<file path="src/rtl/axi_clint_if.sv">
// AXI4 single-beat bus bundle between the core's data port and the CLINT.
// Revision 1.0
`default_nettype none

interface axi_clint_if;
  logic        s_awvalid;
  logic        s_awready;
  logic [31:0] s_awaddr;
  logic [2:0]  s_awsize;
  logic [3:0]  s_awcache;
  logic [2:0]  s_awprot;
  logic        s_wvalid;
  logic        s_wready;
  logic [63:0] s_wdata;
  logic [7:0]  s_wstrb;
  logic        s_wlast;
  logic        s_bvalid;
  logic        s_bready;
  logic [1:0]  s_bresp;
  logic        s_arvalid;
  logic        s_arready;
  logic [31:0] s_araddr;
  logic [2:0]  s_arsize;
  logic [3:0]  s_arcache;
  logic [2:0]  s_arprot;
  logic        s_rvalid;
  logic        s_rready;
  logic [63:0] s_rdata;
  logic [1:0]  s_rresp;
  logic        s_rlast;

  modport master (
    output s_awvalid, s_awaddr, s_awsize, s_awcache, s_awprot,
    output s_wvalid, s_wdata, s_wstrb, s_wlast, s_bready,
    output s_arvalid, s_araddr, s_arsize, s_arcache, s_arprot, s_rready,
    input  s_awready, s_wready, s_bvalid, s_bresp,
    input  s_arready, s_rvalid, s_rdata, s_rresp, s_rlast
  );

  modport slave (
    input  s_awvalid, s_awaddr, s_awsize, s_awcache, s_awprot,
    input  s_wvalid, s_wdata, s_wstrb, s_wlast, s_bready,
    input  s_arvalid, s_araddr, s_arsize, s_arcache, s_arprot, s_rready,
    output s_awready, s_wready, s_bvalid, s_bresp,
    output s_arready, s_rvalid, s_rdata, s_rresp, s_rlast
  );
endinterface

`default_nettype wire

</file>
<file path="src/rtl/axi_clint.sv">
// =====================================================================
// axi_clint : AXI4 single-beat CLINT (msip, mtimecmp, mtime) for one hart
// Revision  : 1.0
// =====================================================================
`default_nettype none

module axi_clint #(
  parameter logic [31:0] BASE_ADDR = 32'h0200_0000,
  parameter int unsigned TICK_DIV  = 1
) (
  input  logic        clk,
  input  logic        reset,
  axi_clint_if.slave  bus,
  output logic [63:0] mtime,
  output logic        timer_intr,
  output logic        software_intr
);
  localparam logic [1:0]  c_sel_none  = 2'd0;
  localparam logic [1:0]  c_sel_msip  = 2'd1;
  localparam logic [1:0]  c_sel_cmp   = 2'd2;
  localparam logic [1:0]  c_sel_time  = 2'd3;
  localparam logic [1:0]  c_okay      = 2'b00;
  localparam logic [1:0]  c_slverr    = 2'b10;
  localparam logic [15:0] c_presc_max = 16'(TICK_DIV - 1);

  typedef enum logic [0:0] {W_IDLE = 1'b0, W_RESP = 1'b1} wstate_t;
  typedef enum logic [0:0] {R_IDLE = 1'b0, R_RESP = 1'b1} rstate_t;

  // BASE_ADDR is 64 KiB aligned, so only doubleword address bits matter.
  function automatic logic [1:0] decode(input logic [28:0] dw_addr);
    logic [28:0] off;
    off = dw_addr - BASE_ADDR[31:3];
    decode = c_sel_none;
    if (off[28:13] == 16'h0000) begin
      case (off[12:0])
        13'h0000: decode = c_sel_msip;
        13'h0800: decode = c_sel_cmp;
        13'h17FF: decode = c_sel_time;
        default:  decode = c_sel_none;
      endcase
    end
  endfunction

  function automatic logic [63:0] merge(input logic [63:0] old, input logic [63:0] wd,
                                        input logic [7:0] strb);
    logic [63:0] res;
    for (int i = 0; i < 8; i++)
      res[8*i +: 8] = strb[i] ? wd[8*i +: 8] : old[8*i +: 8];
    return res;
  endfunction

  wstate_t     r_wstate, w_wstate_nxt;
  rstate_t     r_rstate, w_rstate_nxt;
  logic        r_aw_held, r_w_held, w_aw_held_nxt, w_w_held_nxt;
  logic        r_awready, r_wready, r_arready;
  logic        w_awready_nxt, w_wready_nxt, w_arready_nxt;
  logic [28:0] r_awaddr, w_waddr;
  logic [63:0] r_wdata, w_wdata;
  logic [7:0]  r_wstrb, w_wstrb;
  logic [1:0]  r_bresp, w_bresp_nxt, r_rresp, w_wsel, w_rsel;
  logic [63:0] r_rdata, w_rdata_nxt;
  logic        w_aw_fire, w_w_fire, w_ar_fire, w_commit, w_tick;
  logic        r_msip, r_timer, r_soft;
  logic [63:0] r_mtimecmp, r_mtime;
  logic [15:0] r_presc;
  logic        w_unused;

  assign w_unused = ^{bus.s_awsize, bus.s_awcache, bus.s_awprot, bus.s_arsize,
                      bus.s_arcache, bus.s_arprot, bus.s_wlast,
                      bus.s_awaddr[2:0], bus.s_araddr[2:0]};

  assign w_aw_fire = bus.s_awvalid & r_awready;
  assign w_w_fire  = bus.s_wvalid & r_wready;
  assign w_ar_fire = bus.s_arvalid & r_arready;
  assign w_waddr   = r_aw_held ? r_awaddr : bus.s_awaddr[31:3];
  assign w_wdata   = r_w_held ? r_wdata : bus.s_wdata;
  assign w_wstrb   = r_w_held ? r_wstrb : bus.s_wstrb;
  assign w_wsel    = decode(w_waddr);
  assign w_rsel    = decode(bus.s_araddr[31:3]);
  assign w_commit  = (r_wstate == W_IDLE) & (r_aw_held | w_aw_fire) & (r_w_held | w_w_fire);
  assign w_tick    = (r_presc == c_presc_max);

  // Readies are registered from next-state values so they are low in reset.
  always_comb begin
    w_wstate_nxt  = r_wstate;
    w_aw_held_nxt = r_aw_held;
    w_w_held_nxt  = r_w_held;
    w_bresp_nxt   = r_bresp;
    case (r_wstate)
      W_IDLE: begin
        w_aw_held_nxt = r_aw_held | w_aw_fire;
        w_w_held_nxt  = r_w_held | w_w_fire;
        if (w_commit) begin
          w_wstate_nxt = W_RESP;
          w_bresp_nxt  = (w_wsel == c_sel_none) ? c_slverr : c_okay;
        end
      end
      W_RESP: begin
        if (bus.s_bready) begin
          w_wstate_nxt  = W_IDLE;
          w_aw_held_nxt = 1'b0;
          w_w_held_nxt  = 1'b0;
        end
      end
      default: w_wstate_nxt = W_IDLE;
    endcase
    w_awready_nxt = (w_wstate_nxt == W_IDLE) & ~w_aw_held_nxt;
    w_wready_nxt  = (w_wstate_nxt == W_IDLE) & ~w_w_held_nxt;
  end

  always_comb begin
    w_rstate_nxt = r_rstate;
    case (r_rstate)
      R_IDLE:  if (w_ar_fire) w_rstate_nxt = R_RESP;
      R_RESP:  if (bus.s_rready) w_rstate_nxt = R_IDLE;
      default: w_rstate_nxt = R_IDLE;
    endcase
    w_arready_nxt = (w_rstate_nxt == R_IDLE);
    case (w_rsel)
      c_sel_msip: w_rdata_nxt = {63'd0, r_msip};
      c_sel_cmp:  w_rdata_nxt = r_mtimecmp;
      c_sel_time: w_rdata_nxt = r_mtime;
      default:    w_rdata_nxt = 64'd0;
    endcase
  end

  always_ff @(posedge clk or negedge reset) begin
    if (!reset) begin
      r_wstate  <= W_IDLE;
      r_rstate  <= R_IDLE;
      r_aw_held <= 1'b0;
      r_w_held  <= 1'b0;
      r_awready <= 1'b0;
      r_wready  <= 1'b0;
      r_arready <= 1'b0;
      r_awaddr  <= '0;
      r_wdata   <= '0;
      r_wstrb   <= '0;
      r_bresp   <= c_okay;
      r_rresp   <= c_okay;
      r_rdata   <= '0;
    end else begin
      r_wstate  <= w_wstate_nxt;
      r_rstate  <= w_rstate_nxt;
      r_aw_held <= w_aw_held_nxt;
      r_w_held  <= w_w_held_nxt;
      r_awready <= w_awready_nxt;
      r_wready  <= w_wready_nxt;
      r_arready <= w_arready_nxt;
      r_bresp   <= w_bresp_nxt;
      if (w_aw_fire) r_awaddr <= bus.s_awaddr[31:3];
      if (w_w_fire) begin
        r_wdata <= bus.s_wdata;
        r_wstrb <= bus.s_wstrb;
      end
      if (w_ar_fire) begin
        r_rdata <= w_rdata_nxt;
        r_rresp <= (w_rsel == c_sel_none) ? c_slverr : c_okay;
      end
    end
  end

  // A committed mtime write replaces that cycle's increment.
  always_ff @(posedge clk or negedge reset) begin
    if (!reset) begin
      r_presc    <= '0;
      r_mtime    <= '0;
      r_mtimecmp <= '1;
      r_msip     <= 1'b0;
      r_timer    <= 1'b0;
      r_soft     <= 1'b0;
    end else begin
      r_presc <= w_tick ? 16'd0 : r_presc + 16'd1;
      if (w_commit && w_wsel == c_sel_time)
        r_mtime <= merge(r_mtime, w_wdata, w_wstrb);
      else if (w_tick)
        r_mtime <= r_mtime + 64'd1;
      if (w_commit && w_wsel == c_sel_cmp)
        r_mtimecmp <= merge(r_mtimecmp, w_wdata, w_wstrb);
      if (w_commit && w_wsel == c_sel_msip && w_wstrb[0])
        r_msip <= w_wdata[0];
      r_timer <= (r_mtime >= r_mtimecmp);
      r_soft  <= r_msip;
    end
  end

  assign bus.s_awready = r_awready;
  assign bus.s_wready  = r_wready;
  assign bus.s_arready = r_arready;
  assign bus.s_bvalid  = (r_wstate == W_RESP);
  assign bus.s_bresp   = r_bresp;
  assign bus.s_rvalid  = (r_rstate == R_RESP);
  assign bus.s_rlast   = (r_rstate == R_RESP);
  assign bus.s_rresp   = r_rresp;
  assign bus.s_rdata   = r_rdata;
  assign mtime         = r_mtime;
  assign timer_intr    = r_timer;
  assign software_intr = r_soft;
endmodule

`default_nettype wire

</file>
<file path="src/flat_wrapper.sv">
// flat-port wrapper written by rule: the top's interface ports become plain ports
module axi_clint_flat 
#(
  parameter logic [31:0] BASE_ADDR = 32'h0200_0000,
  parameter int unsigned TICK_DIV  = 1
)
  (clk, reset, mtime, timer_intr, software_intr, bus_s_awvalid, bus_s_awaddr, bus_s_awsize, bus_s_awcache, bus_s_awprot, bus_s_wvalid, bus_s_wdata, bus_s_wstrb, bus_s_wlast, bus_s_bready, bus_s_arvalid, bus_s_araddr, bus_s_arsize, bus_s_arcache, bus_s_arprot, bus_s_rready, bus_s_awready, bus_s_wready, bus_s_bvalid, bus_s_bresp, bus_s_arready, bus_s_rvalid, bus_s_rdata, bus_s_rresp, bus_s_rlast);
  axi_clint_if bus_i ();
  input  logic clk;
  input  logic reset;
  output logic [63:0] mtime;
  output logic timer_intr;
  output logic software_intr;
  input wire logic [$bits(bus_i.s_awvalid)-1:0] bus_s_awvalid;
  input wire logic [$bits(bus_i.s_awaddr)-1:0] bus_s_awaddr;
  input wire logic [$bits(bus_i.s_awsize)-1:0] bus_s_awsize;
  input wire logic [$bits(bus_i.s_awcache)-1:0] bus_s_awcache;
  input wire logic [$bits(bus_i.s_awprot)-1:0] bus_s_awprot;
  input wire logic [$bits(bus_i.s_wvalid)-1:0] bus_s_wvalid;
  input wire logic [$bits(bus_i.s_wdata)-1:0] bus_s_wdata;
  input wire logic [$bits(bus_i.s_wstrb)-1:0] bus_s_wstrb;
  input wire logic [$bits(bus_i.s_wlast)-1:0] bus_s_wlast;
  input wire logic [$bits(bus_i.s_bready)-1:0] bus_s_bready;
  input wire logic [$bits(bus_i.s_arvalid)-1:0] bus_s_arvalid;
  input wire logic [$bits(bus_i.s_araddr)-1:0] bus_s_araddr;
  input wire logic [$bits(bus_i.s_arsize)-1:0] bus_s_arsize;
  input wire logic [$bits(bus_i.s_arcache)-1:0] bus_s_arcache;
  input wire logic [$bits(bus_i.s_arprot)-1:0] bus_s_arprot;
  input wire logic [$bits(bus_i.s_rready)-1:0] bus_s_rready;
  output wire logic [$bits(bus_i.s_awready)-1:0] bus_s_awready;
  output wire logic [$bits(bus_i.s_wready)-1:0] bus_s_wready;
  output wire logic [$bits(bus_i.s_bvalid)-1:0] bus_s_bvalid;
  output wire logic [$bits(bus_i.s_bresp)-1:0] bus_s_bresp;
  output wire logic [$bits(bus_i.s_arready)-1:0] bus_s_arready;
  output wire logic [$bits(bus_i.s_rvalid)-1:0] bus_s_rvalid;
  output wire logic [$bits(bus_i.s_rdata)-1:0] bus_s_rdata;
  output wire logic [$bits(bus_i.s_rresp)-1:0] bus_s_rresp;
  output wire logic [$bits(bus_i.s_rlast)-1:0] bus_s_rlast;
  assign bus_i.s_awvalid = bus_s_awvalid;
  assign bus_i.s_awaddr = bus_s_awaddr;
  assign bus_i.s_awsize = bus_s_awsize;
  assign bus_i.s_awcache = bus_s_awcache;
  assign bus_i.s_awprot = bus_s_awprot;
  assign bus_i.s_wvalid = bus_s_wvalid;
  assign bus_i.s_wdata = bus_s_wdata;
  assign bus_i.s_wstrb = bus_s_wstrb;
  assign bus_i.s_wlast = bus_s_wlast;
  assign bus_i.s_bready = bus_s_bready;
  assign bus_i.s_arvalid = bus_s_arvalid;
  assign bus_i.s_araddr = bus_s_araddr;
  assign bus_i.s_arsize = bus_s_arsize;
  assign bus_i.s_arcache = bus_s_arcache;
  assign bus_i.s_arprot = bus_s_arprot;
  assign bus_i.s_rready = bus_s_rready;
  assign bus_s_awready = bus_i.s_awready;
  assign bus_s_wready = bus_i.s_wready;
  assign bus_s_bvalid = bus_i.s_bvalid;
  assign bus_s_bresp = bus_i.s_bresp;
  assign bus_s_arready = bus_i.s_arready;
  assign bus_s_rvalid = bus_i.s_rvalid;
  assign bus_s_rdata = bus_i.s_rdata;
  assign bus_s_rresp = bus_i.s_rresp;
  assign bus_s_rlast = bus_i.s_rlast;
  axi_clint #(.BASE_ADDR(BASE_ADDR), .TICK_DIV(TICK_DIV)) u_core (.clk(clk), .reset(reset), .bus(bus_i), .mtime(mtime), .timer_intr(timer_intr), .software_intr(software_intr));
endmodule
</file>
<file path="config.mk">
export PLATFORM = asap7
export DESIGN_NAME = axi_clint_flat
export DESIGN_NICKNAME = d
export VERILOG_FILES = /design/src/rtl/axi_clint_if.sv /design/src/rtl/axi_clint.sv /design/src/flat_wrapper.sv
export SDC_FILE = /design/constraint.sdc
export NUM_CORES = 1
export LEC_CHECK = 0
export BUFFER_PORTS_ARGS = -buffer_cell BUFx2_ASAP7_75t_R
export CORE_MARGIN = 1.5
export CORE_UTILIZATION = 50
export CORNER = BC
export CTS_BUF_LIST = BUFx2_ASAP7_75t_R BUFx4_ASAP7_75t_R BUFx8_ASAP7_75t_R
export CTS_CLUSTER_SIZE = 28
export DETAILED_ROUTE_END_ITERATION = 10
export MAX_ROUTING_LAYER = M5
export PLACE_DENSITY = 0.73
export SLEW_MARGIN = 30
export SYNTH_ARGS = -nofsm -noshare
export SYNTH_HDL_FRONTEND = slang
export SYNTH_SLANG_ARGS = --single-unit
</file>
<file path="constraint.sdc">
# times in ps, capacitances in fF
create_clock -name clk -period 450 [get_ports clk]
set_input_delay 45 -clock clk [delete_from_list [all_inputs] [get_ports clk]]
set_output_delay 45 -clock clk [all_outputs]
set_load 10 [all_outputs]
</file>
Word-level counts from Yosys, hierarchy flattened
Index checks and enable logic that the tools add are counted.

word-level totals
  output and inout port bits = 140
  logic and storage cells = 131
  register bits = 323

cells by class
  add/subtract/negate cells = 4
  reduce and logical (&&, ||, !) cells = 29
  bitwise logic cells = 15
  muxes and demuxes = 31
  eq/ne operators = 18
  magnitude comparators = 1

operators by type and width
  kind                                                   count
  two-way mux 64 bit                                     3
  case mux 64 bit (3 select lines)                       1
  two-way mux 8 bit                                      9
  adder 64 x 1 -> 64 bit, second input constant          1
  greater-or-equal comparator 64 bit                     1
  subtractor 29 x 23 -> 29 bit, second input constant    2
  logical NOT 16 bit                                     3
  AND reduction 2 bit                                    17
  two-way mux 29 bit                                     1
  equality test 13 x 12 -> 1 bit, second input constant  2
  equality test 13 bit, second input constant            2
  logical NOT 13 bit                                     2
  adder 16 x 1 -> 16 bit, second input constant          1
  two-way mux 16 bit                                     1
  inequality test 2 x 1 -> 1 bit, second input constant  8
  case mux 2 bit (3 select lines)                        2
  equality test 2 bit, second input constant             4
  two-way mux 2 bit                                      4
  case mux 1 bit (2 select lines)                        4
  AND 1 bit                                              7
  two-way mux 1 bit                                      6
  inverter 1 bit                                         6
  equality test 2 x 1 -> 1 bit, second input constant    2
  logical AND 1 bit                                      4
  other kinds (3)                                        5

Logic depth before layout (Yosys ltp)
Gate-level depths: netlist (run 1).

  depth after elaboration = 9
  gate-level depth with buffers = 12

Worst setup path before layout (run 1)
No wires, ideal clock.

  path type = reg-to-reg
  start point = register u_core.r_mtime[0] (netlist: u_core.mtime[0])
  end point = register u_core.r_mtime[50] (netlist: u_core.mtime[50])
  clock period less this slack = 324.9 ps
  cell stages (with the launch flop) = 13
  buffers on the path = 3
  data arrival time = 310.1 ps
  setup slack = 125.1 ps
  cells stage by stage = DFFASRHQNx1 -> BUFx6f -> OR5x1 -> OR4x2 -> OR3x1 -> BUFx6f -> OR2x2 -> BUFx6f -> OR3x2 -> OR4x1 -> AO22x1 -> NAND2x1 -> OA211x2

on the way
  word-level cells in the longest chain between the ends = 3

RTL lines
  item                      line              RTL
  start: declaration        axi_clint.sv:64   logic [63:0] r_mtimecmp, r_mtime;
  start signal: assignment  axi_clint.sv:175  r_mtime <= merge(r_mtime, w_wdata, w_wstrb);
  start signal: assignment  axi_clint.sv:177  r_mtime <= r_mtime + 64'd1;
  adder 64 x 1 -> 64 bit    axi_clint.sv:177
  two-way mux 64 bit        axi_clint.sv:176  else if (w_tick)
  two-way mux 64 bit        axi_clint.sv:174  if (w_commit && w_wsel == c_sel_time)

Every way passes these cells. The select of a mux whose other input is x is not followed.
A chain may end at the register's enable or synchronous reset.

Worst setup path after layout (run 1)
  start point = register u_core.r_aw_held
  end point = register u_core.r_mtime[59] (netlist: u_core.mtime[59])

on the way
  word-level cells in the longest chain between the ends = 9
  elaborated cells on any way between the ends = 17

RTL lines
  item                                                                                   line              RTL
  start: declaration                                                                     axi_clint.sv:54   logic r_aw_held, r_w_held, w_aw_held_nxt, w_w_held_nxt;
  start signal: assignment                                                               axi_clint.sv:145  r_aw_held <= w_aw_held_nxt;
  two-way mux 29 bit                                                                     axi_clint.sv:75   assign w_waddr = r_aw_held ? r_awaddr : bus.s_awaddr[31:3];
  subtractor 29 x 23 -> 29 bit                                                           axi_clint.sv:32   off = dw_addr - BASE_ADDR[31:3];
  equality test 13 bit, or another cell as far along                                     axi_clint.sv:35   case (off[12:0])
  case mux 2 bit (3 select lines)                                                        axi_clint.sv:35
  two-way mux 2 bit                                                                      axi_clint.sv:34   if (off[28:13] == 16'h0000) begin
  equality test 2 bit                                                                    axi_clint.sv:174
  logical AND 1 bit (*)                                                                  axi_clint.sv:174
  inequality test 2 x 1 -> 1 bit (no source line) or nonzero test 2 bit (tied branches)  --
  AND reduction 2 bit (no source line)                                                   --

Mark *: on every way between the ends. The rest lies on a longest branch, timed or not.

==> results.yml, run 1 <==
outcome:
  outcome: "complete, no violations"
detailed_routing:
  dr.pass1.iters: 4
  wl_m4_mm: 1.097
  drt_iter0_drc: 637
  drt_drc_violations_left: 0
  wl_per_cell_um: 2.600
  postRouteWirelength_mm: 7.285
  m3_length_mm: 3.308
  ant_nets: 0
  viasPerCell: 7.885
  route.vias.total: 22090
  wirelength_m2_mm: 2.635
timing:
  min_period_ps: 382.5
  fin_ws_ps: 67.49
  tightest_slew_ps: 201.5
  maxSlewViolCount: 0
  clock.fmax_mhz: 2614
  max-slew-margin-rel_pct: 37.04
  fin_tns_setup_ps: 0
  min_period_over_period_pct: 85.00
  report.final.hold_viol_count: 0
  setup_viol: 0
  rsz0062_at_grt: "no"
  fin_skew_ps: 3.740
layout:
  mostFrequentLayoutCells: "392 x BUFx2, 321 x DFFASRHQNx1, 321 x TIEHIx1, 283 x AO21x1, 200 x INVx1"
  fillers: 2855
  num_antenna_cells: 0
  fin_area_um2: 324.4
  drive_above_1_share_pct: 30.49
  nets: 2770
  utilization_pct: 59.61
  area_delta_synth_final_pct: 17.65
  layout_commonest_cell: "BUFx2"
setup_path:
  reg2reg_depth: 9
  cp_data_arrival_time_ps: 432
  criticalPathCategory: "reg2reg"
  timing.rr.start: "u_core.r_aw_held"
  crit_end: "u_core.mtime[59]"
  rrSetupSlack_ps: 67
  path_max_fanout: 17
  start_kind: "flop"
  cp.required_ps: 500
  crit_start: "u_core.r_aw_held"
  r2r_end: "u_core.mtime[59]"
  end_kind: "flop"
clock_tree:
  cts_buffer_depth: 3
  cts_setup_buffers: 0
  cts_sinks: 321
  cts_tree: "built"
  clkLatencyLatePin_ps: 65
  clkTransAtPathRegs_ps: 11
  cts_buffers: 39
  cts-root-buf: "BUFx8"
  cts_max_level: 2
logic_synthesis:
  synth-seq-area-share_pct: 44.14
  yosysTopAreaCellShare_pct: 44.14
  yosys_warnings: 1
  yosys-top-cells-area: "DFFASRHQNx1 44%, AO21x1 9.0%, NOR2x1 6.1%"
  netlist_area_um2: 275.7
  async_flop_share_pct: 100.0
  synthDistinctLibCells: 40
  synth_ff_type: "DFFASRHQNx1"
  ys_ff_latch: 321
  syn_inst: 1987
  synth_area_leader_cell: "DFFASRHQNx1"
  postSynthAreaPerCell_um2: 0.1388
die:
  die_y_um: 26.48
  die_x_um: 26.48
  rows: 86
  core_um2: 544.2
  dieArea_um2: 701.3
  ios: 304
  initial_core_util_pct: 50.66
worst_hold_path:
  hp-class: "in2reg"
grt:
  grt_pass1_vias: 19480
  grt_pass1_wl_mm: 10.98
  grt_usage_pct: 15.80
  grt_max_degree: 122
  gr-total-overflow: 0
placed_design:
  dpl_cell_area_um2: 306.6
  hpwl_mm: 5.415
  io_buffers: 274
  place_congestion: 0.6797
  place_ws_ps: 56.53
pwr:
  ir_worst_vdd_mv: 6.109
  leakage_nw: 169.0
  p_per_area_nw_per_um2: 13000
flow_run:
  drv_cap: 0
## timing repair
item	in CTS	in global routing
hold buffers	104	1
hold endpoints to repair	112	5
gates resized for setup	0	0
## report_power, final
group	internal [mW]	switching, mW	leakage (nW)
Clock	0.539	0.387	8.25
Combinational	0.648	1.14	125
Sequential	1.27	0.235	36.0
Total	2.46	1.76	169
## worst min-delay path by stage
stage / startpoint / to / slack, ps / cells after the start
final: bus_s_awaddr[25] / u_core.r_awaddr[22] / 5 / 3
after global placement: u_core.bus.s_rdata[59] / u_core.bus.s_rdata[59] / 39 / 1
after CTS: bus_s_bready / u_core.r_aw_held / 0.6 / 3
after floorplan: reset / u_core.r_mtimecmp[0] / 19 / 0
after detailed placement: u_core.bus.s_rdata[60] / u_core.bus.s_rdata[60] / 39 / 1
after global routing: bus_s_awaddr[25] / u_core.r_awaddr[22] / 2 / 3
## final cells by class
class	instances	area (um^2)	area share [%]
clock inverters	1	0.05832	0.01798
clock buffers	64	9.769	3.012
multi-input cells	1317	134.4	41.42
inverters	200	8.748	2.697
flip-flops and latches	321	121.7	37.51
repair buffers	404	30.62	9.439
well taps	172	5.016	1.546
tie cells	323	14.13	4.355
## critical path, cell delays in order, from the launching register on
cell	delay (ps)
DFFASRHQNx1	42
INVx1	26
OR4x1	31
OR3x1	32
AND2x2	23
OR3x1	62
NAND2x1	62
OAI21x1	40
AO21x1	26
AOI22x1	11
## metal layers
metal  vias to the layer above  part of all wire, %  track usage, %
M5                           0                  3.3           2.548
M4                         240                   15           4.552
M2                       12160                   36           29.77
M6                           0                    0               -
M7                           -                    0               -
M1                        7843                    -               -
M3                        1856                   45           22.87
## metrics by stage
| step | cells | hold slack [ps] | total power [mW] |
|---|---|---|---|
| 6_report | 2802 | 5.050 | 4.217 |
| 2_1_floorplan | 2308 | 19.21 | 2.942 |
| 3_3_place_gp | 2631 | 39.07 | 3.258 |
| 5_1_grt | 2802 | 2.153 | 4.345 |
| 4_1_cts | 2800 | 0.6360 | 4.214 |
| 3_5_place_dp | 2631 | 39.45 | 3.279 |
## Yosys cell counts, types with 11 or more instances
| library cell | instances |
|---|---|
| OA211x2 | 84 |
| OR2x2 | 27 |
| OAI21x1 | 43 |
| INVx1 | 200 |
| MAJx2 | 18 |
| NOR2x1 | 191 |
| OR5x1 | 20 |
| AOI21x1 | 82 |
| OA21x2 | 113 |
| XNOR2x2 | 14 |
| OR3x1 | 111 |
| AND5x1 | 12 |
| NAND2x1 | 82 |
| AND4x1 | 15 |
| BUFx2 | 143 |
| AND2x2 | 37 |
| AO32x1 | 11 |
| XOR2x2 | 21 |
| DFFASRHQNx1 | 321 |
| AO221x1 | 11 |
| AOI22x1 | 24 |
| OR4x1 | 36 |
| AO21x1 | 283 |
| AND3x1 | 20 |
| AO22x1 | 23 |
## sequential cells by signal, summed over array words and instances, names as in the netlist, 8 cells and up
register and cells:
u_core.r_presc 16, u_core.r_mtimecmp 64, u_core.r_wstrb 8, u_core.bus.s_rdata 64
u_core.r_awaddr 29, u_core.mtime 64, u_core.r_wdata 64
## cell families (layout without fill, tap and decap cells)
family                     count (synthesis)  after routing  share of synthesized area (%)
AOI/OAI and AO/OA                        701            701                          27.04
and+or+nand+nor                          563            563                          18.75
buffers and inverters                    347            669                          7.144
DFF                                      321            321                          44.14
xor gates and xnor gates                  35             35                          2.036
adders and majority gates                 18             18                         0.8567
other                                      2            323                        0.03173
No activity file was read; power rests on OpenSTA's default activity.
==> run 2: changes to the inputs <==
--- a/config.mk
+++ b/config.mk
@@ -13,7 +13,7 @@
 export CTS_CLUSTER_SIZE = 28
 export DETAILED_ROUTE_END_ITERATION = 10
 export MAX_ROUTING_LAYER = M5
-export PLACE_DENSITY = 0.73
+export PLACE_DENSITY_LB_ADDON = 0.3
 export SLEW_MARGIN = 30
 export SYNTH_ARGS = -nofsm -noshare
 export SYNTH_HDL_FRONTEND = slang
==> run 2 against run 1 <==
Non-clock buffer count shrank 1. Highest routed layer unchanged. Register-to-register slack lost 26 ps. Total power shrank 0.31%. Global-route usage grew 0.059 points. Clock skew grew 0.33 ps. Sequential power is essentially flat. Critical path depth is the same. Clock power shrank 2%. Wire length is essentially flat. Final cell count is essentially flat. Worst setup slack lost 26 ps. Worst hold slack lost 1.1 ps.
==> results.yml, run 2 (synthesis results as in run 1) <==
outcome:
  outcome: "complete, no violations"
die:
  ios: 304
  rows: 86
  initial_core_util_pct: 50.66
  die_x_um: 26.48
  die_y_um: 26.48
  dieArea_um2: 701.3
  core_um2: 544.2
setup_path:
  cp_data_arrival_time_ps: 458
  start_kind: "flop"
  rrSetupSlack_ps: 41
  crit_start: "u_core.r_aw_held"
  criticalPathCategory: "reg2reg"
  end_kind: "flop"
  timing.rr.start: "u_core.r_aw_held"
  cp.required_ps: 499
  path_max_fanout: 15
layout:
  nets: 2769
  multiInputGateArea_um2: 134.4
  mostFrequentLayoutCells: "387 x BUFx2, 321 x DFFASRHQNx1, 321 x TIEHIx1, 283 x AO21x1, 200 x INVx1"
  utilization_pct: 59.50
  drive_above_1_share_pct: 30.47
  num_antenna_cells: 0
  layout_commonest_cell: "BUFx2"
  fillers: 2820
  seqCellArea_um2: 121.7
  area_delta_synth_final_pct: 17.44
detailed_routing:
  postRouteWirelength_mm: 7.291
  dr.pass1.iters: 7
  viasPerCell: 7.888
  route.vias.total: 22100
  wl_per_cell_um: 2.603
  drt_iter0_drc: 615
  drt_drc_violations_left: 0
  ant_nets: 0
placed_design:
  hpwl_mm: 5.416
  io_buffers: 274
  place_congestion: 0.6745
pwr:
  leakage_nw: 168.4
  p_per_area_nw_per_um2: 12980
  ir_worst_vdd_mv: 6.602
  power_mw: 4.203
clock_tree:
  cts_buffer_depth: 3
  cts_buffers: 39
  cts-root-buf: "BUFx8"
  clkTransAtPathRegs_ps: 11
  cts_tree: "built"
  cts_max_level: 2
  clkLatencyLatePin_ps: 65
  cts_sinks: 321
timing:
  clock.fmax_mhz: 2446
  fin_skew_ps: 4.070
  min_period_over_period_pct: 90.86
  fin_tns_setup_ps: 0
  setup_viol: 0
  report.final.hold_viol_count: 0
  min_period_ps: 408.9
  rsz0062_at_grt: "no"
  max-slew-margin-rel_pct: 27.48
  maxSlewViolCount: 0
  tightest_slew_ps: 232.1
worst_hold_path:
  hp-class: "in2reg"
  holdCritStartpoint: "bus_s_awaddr[25]"
grt:
  grt_usage_pct: 15.86
  grt_pass1_vias: 19510
  grt_max_degree: 95
  gr-total-overflow: 0
  grt_pass1_wl_mm: 11.04
flow_run:
  drv_cap: 0
-- run 2: cell count changes in the layout (fill, tap and decap cells not counted) --
cell	change
BUFx16f	-1
BUFx2	-5
BUFx3	+1
BUFx8	-2
INVx2	+6
-- run 2: layout make-up --
cell class / instances / area share (%)
sequential: 321 / 37.58
inverter: 200 / 2.702
tap: 172 / 1.549
tie: 323 / 4.363
clock buffer: 58 / 2.819
clock inverter: 7 / 0.1261
multi-input combinational: 1317 / 41.50
timing repair buffer: 403 / 9.362
-- run 2: metal layers --
layer  track usage, %  share of wire (%)  vias to the layer above  wire (um)
M7                  -                  0                        -          0
M6                  -                  0                        0          0
M5              2.622                3.0                        0        220
M4              3.982                 15                      232       1095
M3              22.97                 46                     1931       3344
M2              30.35                 36                    12090       2631
M1                  -                  -                     7841          -
-- run 2: power breakdown --
group          total (mW)  switching (mW)  internal (mW)
logic                1.78            1.13          0.652
clock network       0.906           0.394          0.512
registers            1.51           0.243           1.27
-- run 2: worst max-delay path, stage by stage (launching register included) --
cell	delay, ps
DFFASRHQNx1	69
INVx1	38
OR4x1	33
OR3x1	32
AND2x2	23
OR3x1	55
NAND2x1	59
OAI21x1	39
AO21x1	25
AOI22x1	11
-- run 2: final timing paths --
| kind | to | cells past startpoint |
|---|---|---|
| max | u_core.mtime[60] | 9 |
| min | u_core.r_awaddr[22] | 3 |
| max reg2reg | u_core.mtime[60] | 9 |
| min reg2reg | u_core.bus.s_rdata[47] | 1 |
| max in group asynchronous | u_core.r_mtimecmp[43] | 3 |
| min in group asynchronous | u_core.r_mtimecmp[56] | 2 |
-- run 2: what timing repair did --
item | 4_1_cts | 5_1_grt
setup buffers | 0 | 0
gates resized for setup | 0 | 0
hold buffers | 104 | 0
hold endpoints to repair | 136 | 0
-- run 2: metrics by stage --
step	worst slack (ps)	area, um^2	hold WS, ps	instances
5_1_grt	28.14	323.8	0.7872	2801
2_1_floorplan	125.1	289.7	19.21	2308
4_1_cts	45.80	323.8	0.1631	2801
3_5_place_dp	48.35	306.7	39.55	2632
3_3_place_gp	54.59	306.7	39.13	2632
6_report	41.11	323.8	3.932	2801
==> run 3: changes to the inputs <==
--- a/config.mk
+++ b/config.mk
@@ -14,6 +14,7 @@
 export DETAILED_ROUTE_END_ITERATION = 10
 export MAX_ROUTING_LAYER = M5
 export PLACE_DENSITY_LB_ADDON = 0.3
+export RECOVER_POWER = 100
 export SLEW_MARGIN = 30
 export SYNTH_ARGS = -nofsm -noshare
 export SYNTH_HDL_FRONTEND = slang
==> run 3 against run 2 <==
Sequential power hardly changed. Final cell count stayed put. Fmax shrank 1.0%. Final area is 0.18% lower. Non-clock buffer count unchanged. Worst hold slack improved by 0.93 ps. Flip-flop and latch count did not move. Utilization down 0.11 points. Global-route usage did not move. Via count up 0.83%. Critical endpoint is now u_core.r_mtimecmp[13]. Largest cell class unchanged. Largest power group unchanged.
==> results.yml, run 3 (synthesis results as in run 1) <==
outcome:
  outcome: "complete, no violations"
worst_hold_path:
  holdCritStartpoint: "bus_s_bready"
  hold-path-endpoint: "u_core.r_aw_held"
  hp-class: "in2reg"
  hold-path-cell-count: 3
clock_tree:
  cts_max_level: 2
  cts-root-buf: "BUFx8"
  cts_buffer_depth: 3
  cts_buffers: 39
  cts_sinks: 321
  cts_tree: "built"
  clkLatencyLatePin_ps: 65
  clkTransAtPathRegs_ps: 11
setup_path:
  slowest_delay_ps: 69
  cpMostUsedCell: "NAND2x1"
  cp_data_arrival_time_ps: 462
  path_max_fanout: 38
  timing.rr.start: "u_core.r_aw_held"
  criticalPathCategory: "reg2reg"
  cp_cell_sequence: "INVx1 > OR4x1 > OR3x1 > OAI22x1 > NAND2x1 > NOR3x1 > BUFx2 > NAND2x1 > NAND2x1 > OA21x2"
  reg2reg_depth: 10
  crit_slowest_cell: "DFFASRHQNx1"
  start_kind: "flop"
  cp.required_ps: 499
  rrSetupSlack_ps: 37
  end_kind: "flop"
  r2r_end: "u_core.r_mtimecmp[13]"
timing:
  min_period_over_period_pct: 91.78
  fin_ws_ps: 36.97
  report.final.hold_viol_count: 0
  max-slew-margin-rel_pct: 4.302
  setup_viol: 0
  maxSlewViolCount: 0
  min_period_ps: 413.0
  rsz0062_at_grt: "no"
  fin_tns_setup_ps: 0
  tightest_slew_ps: 306.2
  fin_skew_ps: 4.330
  clock.fmax_mhz: 2421
detailed_routing:
  drt_drc_violations_left: 0
  wl_m4_mm: 1.109
  m3_length_mm: 3.340
  viasPerCell: 7.954
  wl_per_cell_um: 2.606
  dr.pass1.iters: 5
  route.vias.total: 22280
  postRouteWirelength_mm: 7.299
  drt_iter0_drc: 605
  wirelength_m2_mm: 2.627
  ant_nets: 0
die:
  initial_core_util_pct: 50.66
  die_x_um: 26.48
  die_y_um: 26.48
  ios: 304
  dieArea_um2: 701.3
  core_um2: 544.2
  rows: 86
pwr:
  leakage_nw: 167.5
  ir_worst_vdd_mv: 6.586
  p_per_area_nw_per_um2: 13020
grt:
  grt_max_degree: 95
  gr-total-overflow: 0
  grt_usage_pct: 15.86
  grt_pass1_vias: 19510
  grt_pass1_wl_mm: 11.04
layout:
  mostFrequentLayoutCells: "401 x BUFx2, 321 x DFFASRHQNx1, 321 x TIEHIx1, 283 x AO21x1, 200 x INVx1"
  drive_above_1_share_pct: 30.43
  num_antenna_cells: 0
  area_delta_synth_final_pct: 17.22
  fin_area_um2: 323.2
  layout_commonest_cell: "BUFx2"
  nets: 2769
flow_run:
  drv_cap: 0
placed_design:
  place_congestion: 0.6745
  place_ws_ps: 48.35
  dpl_cell_area_um2: 306.7
  io_buffers: 274
  hpwl_mm: 5.416
run 3: cell types whose count changed in the layout (fill, tap and decap cells not counted):
cell / delta
BUFx3: -8
BUFx6f: -5
BUFx8: -1
BUFx2: +14
OR3x2: -1
OR3x1: +1
run 3: area by class of cell:
type	instances	area (um^2)
sequential	321	121.7
tie	323	14.13
fill	2833	221.0
clock buffer	58	9.127
tap	172	5.016
timing repair buffer	403	29.73
inverter	200	8.748
multi-input combinational	1317	134.3
clock inverter	7	0.4082
run 3: what timing repair did:
action,CTS,global route
endpoints found under the hold margin,136,0
setup buffers,0,0
resized for setup,0,0
hold buffers,104,0
run 3: how the worst max path moves through the flow:
stage	startpoint	end	slack [ps]
floorplan	u_core.mtime[0]	u_core.mtime[50]	125
global placement	u_core.r_aw_held	u_core.mtime[59]	55
detailed placement	u_core.r_aw_held	u_core.mtime[59]	48
CTS	u_core.r_aw_held	u_core.mtime[62]	46
global route	u_core.r_aw_held	u_core.r_mtimecmp[13]	18
finish	u_core.r_aw_held	u_core.r_mtimecmp[13]	37
run 3: report_power, final:
part	total [mW]	internal, mW	switching [mW]	leakage [nW]
logic	1.79	0.658	1.13	124
registers	1.51	1.27	0.243	36.0
clock network	0.905	0.512	0.393	7.97
total	4.21	2.44	1.77	167
run 3: critical path: cells and delay by family (launching register included):
kind / cells / cell delay (ps)
AND/OR/NAND/NOR: 6 / 174
buffers and inverters: 2 / 96
flip-flops: 1 / 69
AO/OA/AOI/OAI: 2 / 37
run 3: per-stage QoR:
step,instances,hold slack [ps],util [%],power (mW)
global placement,2632,39.13,56.35,3.256
global route,2801,0.7872,59.39,4.331
finish,2801,4.860,59.39,4.208
floorplan,2308,19.21,-,2.942
CTS,2801,0.1631,59.50,4.191
detailed placement,2632,39.55,56.35,3.277
run 3: per-layer routing:
layer	GRT usage, %	up-vias	share of wire, %
M1	-	7841	-
M7	-	-	0
M2	30.35	12190	36
M6	-	0	0
M3	22.97	2002	46
M5	2.622	0	3.0
M4	3.982	242	15
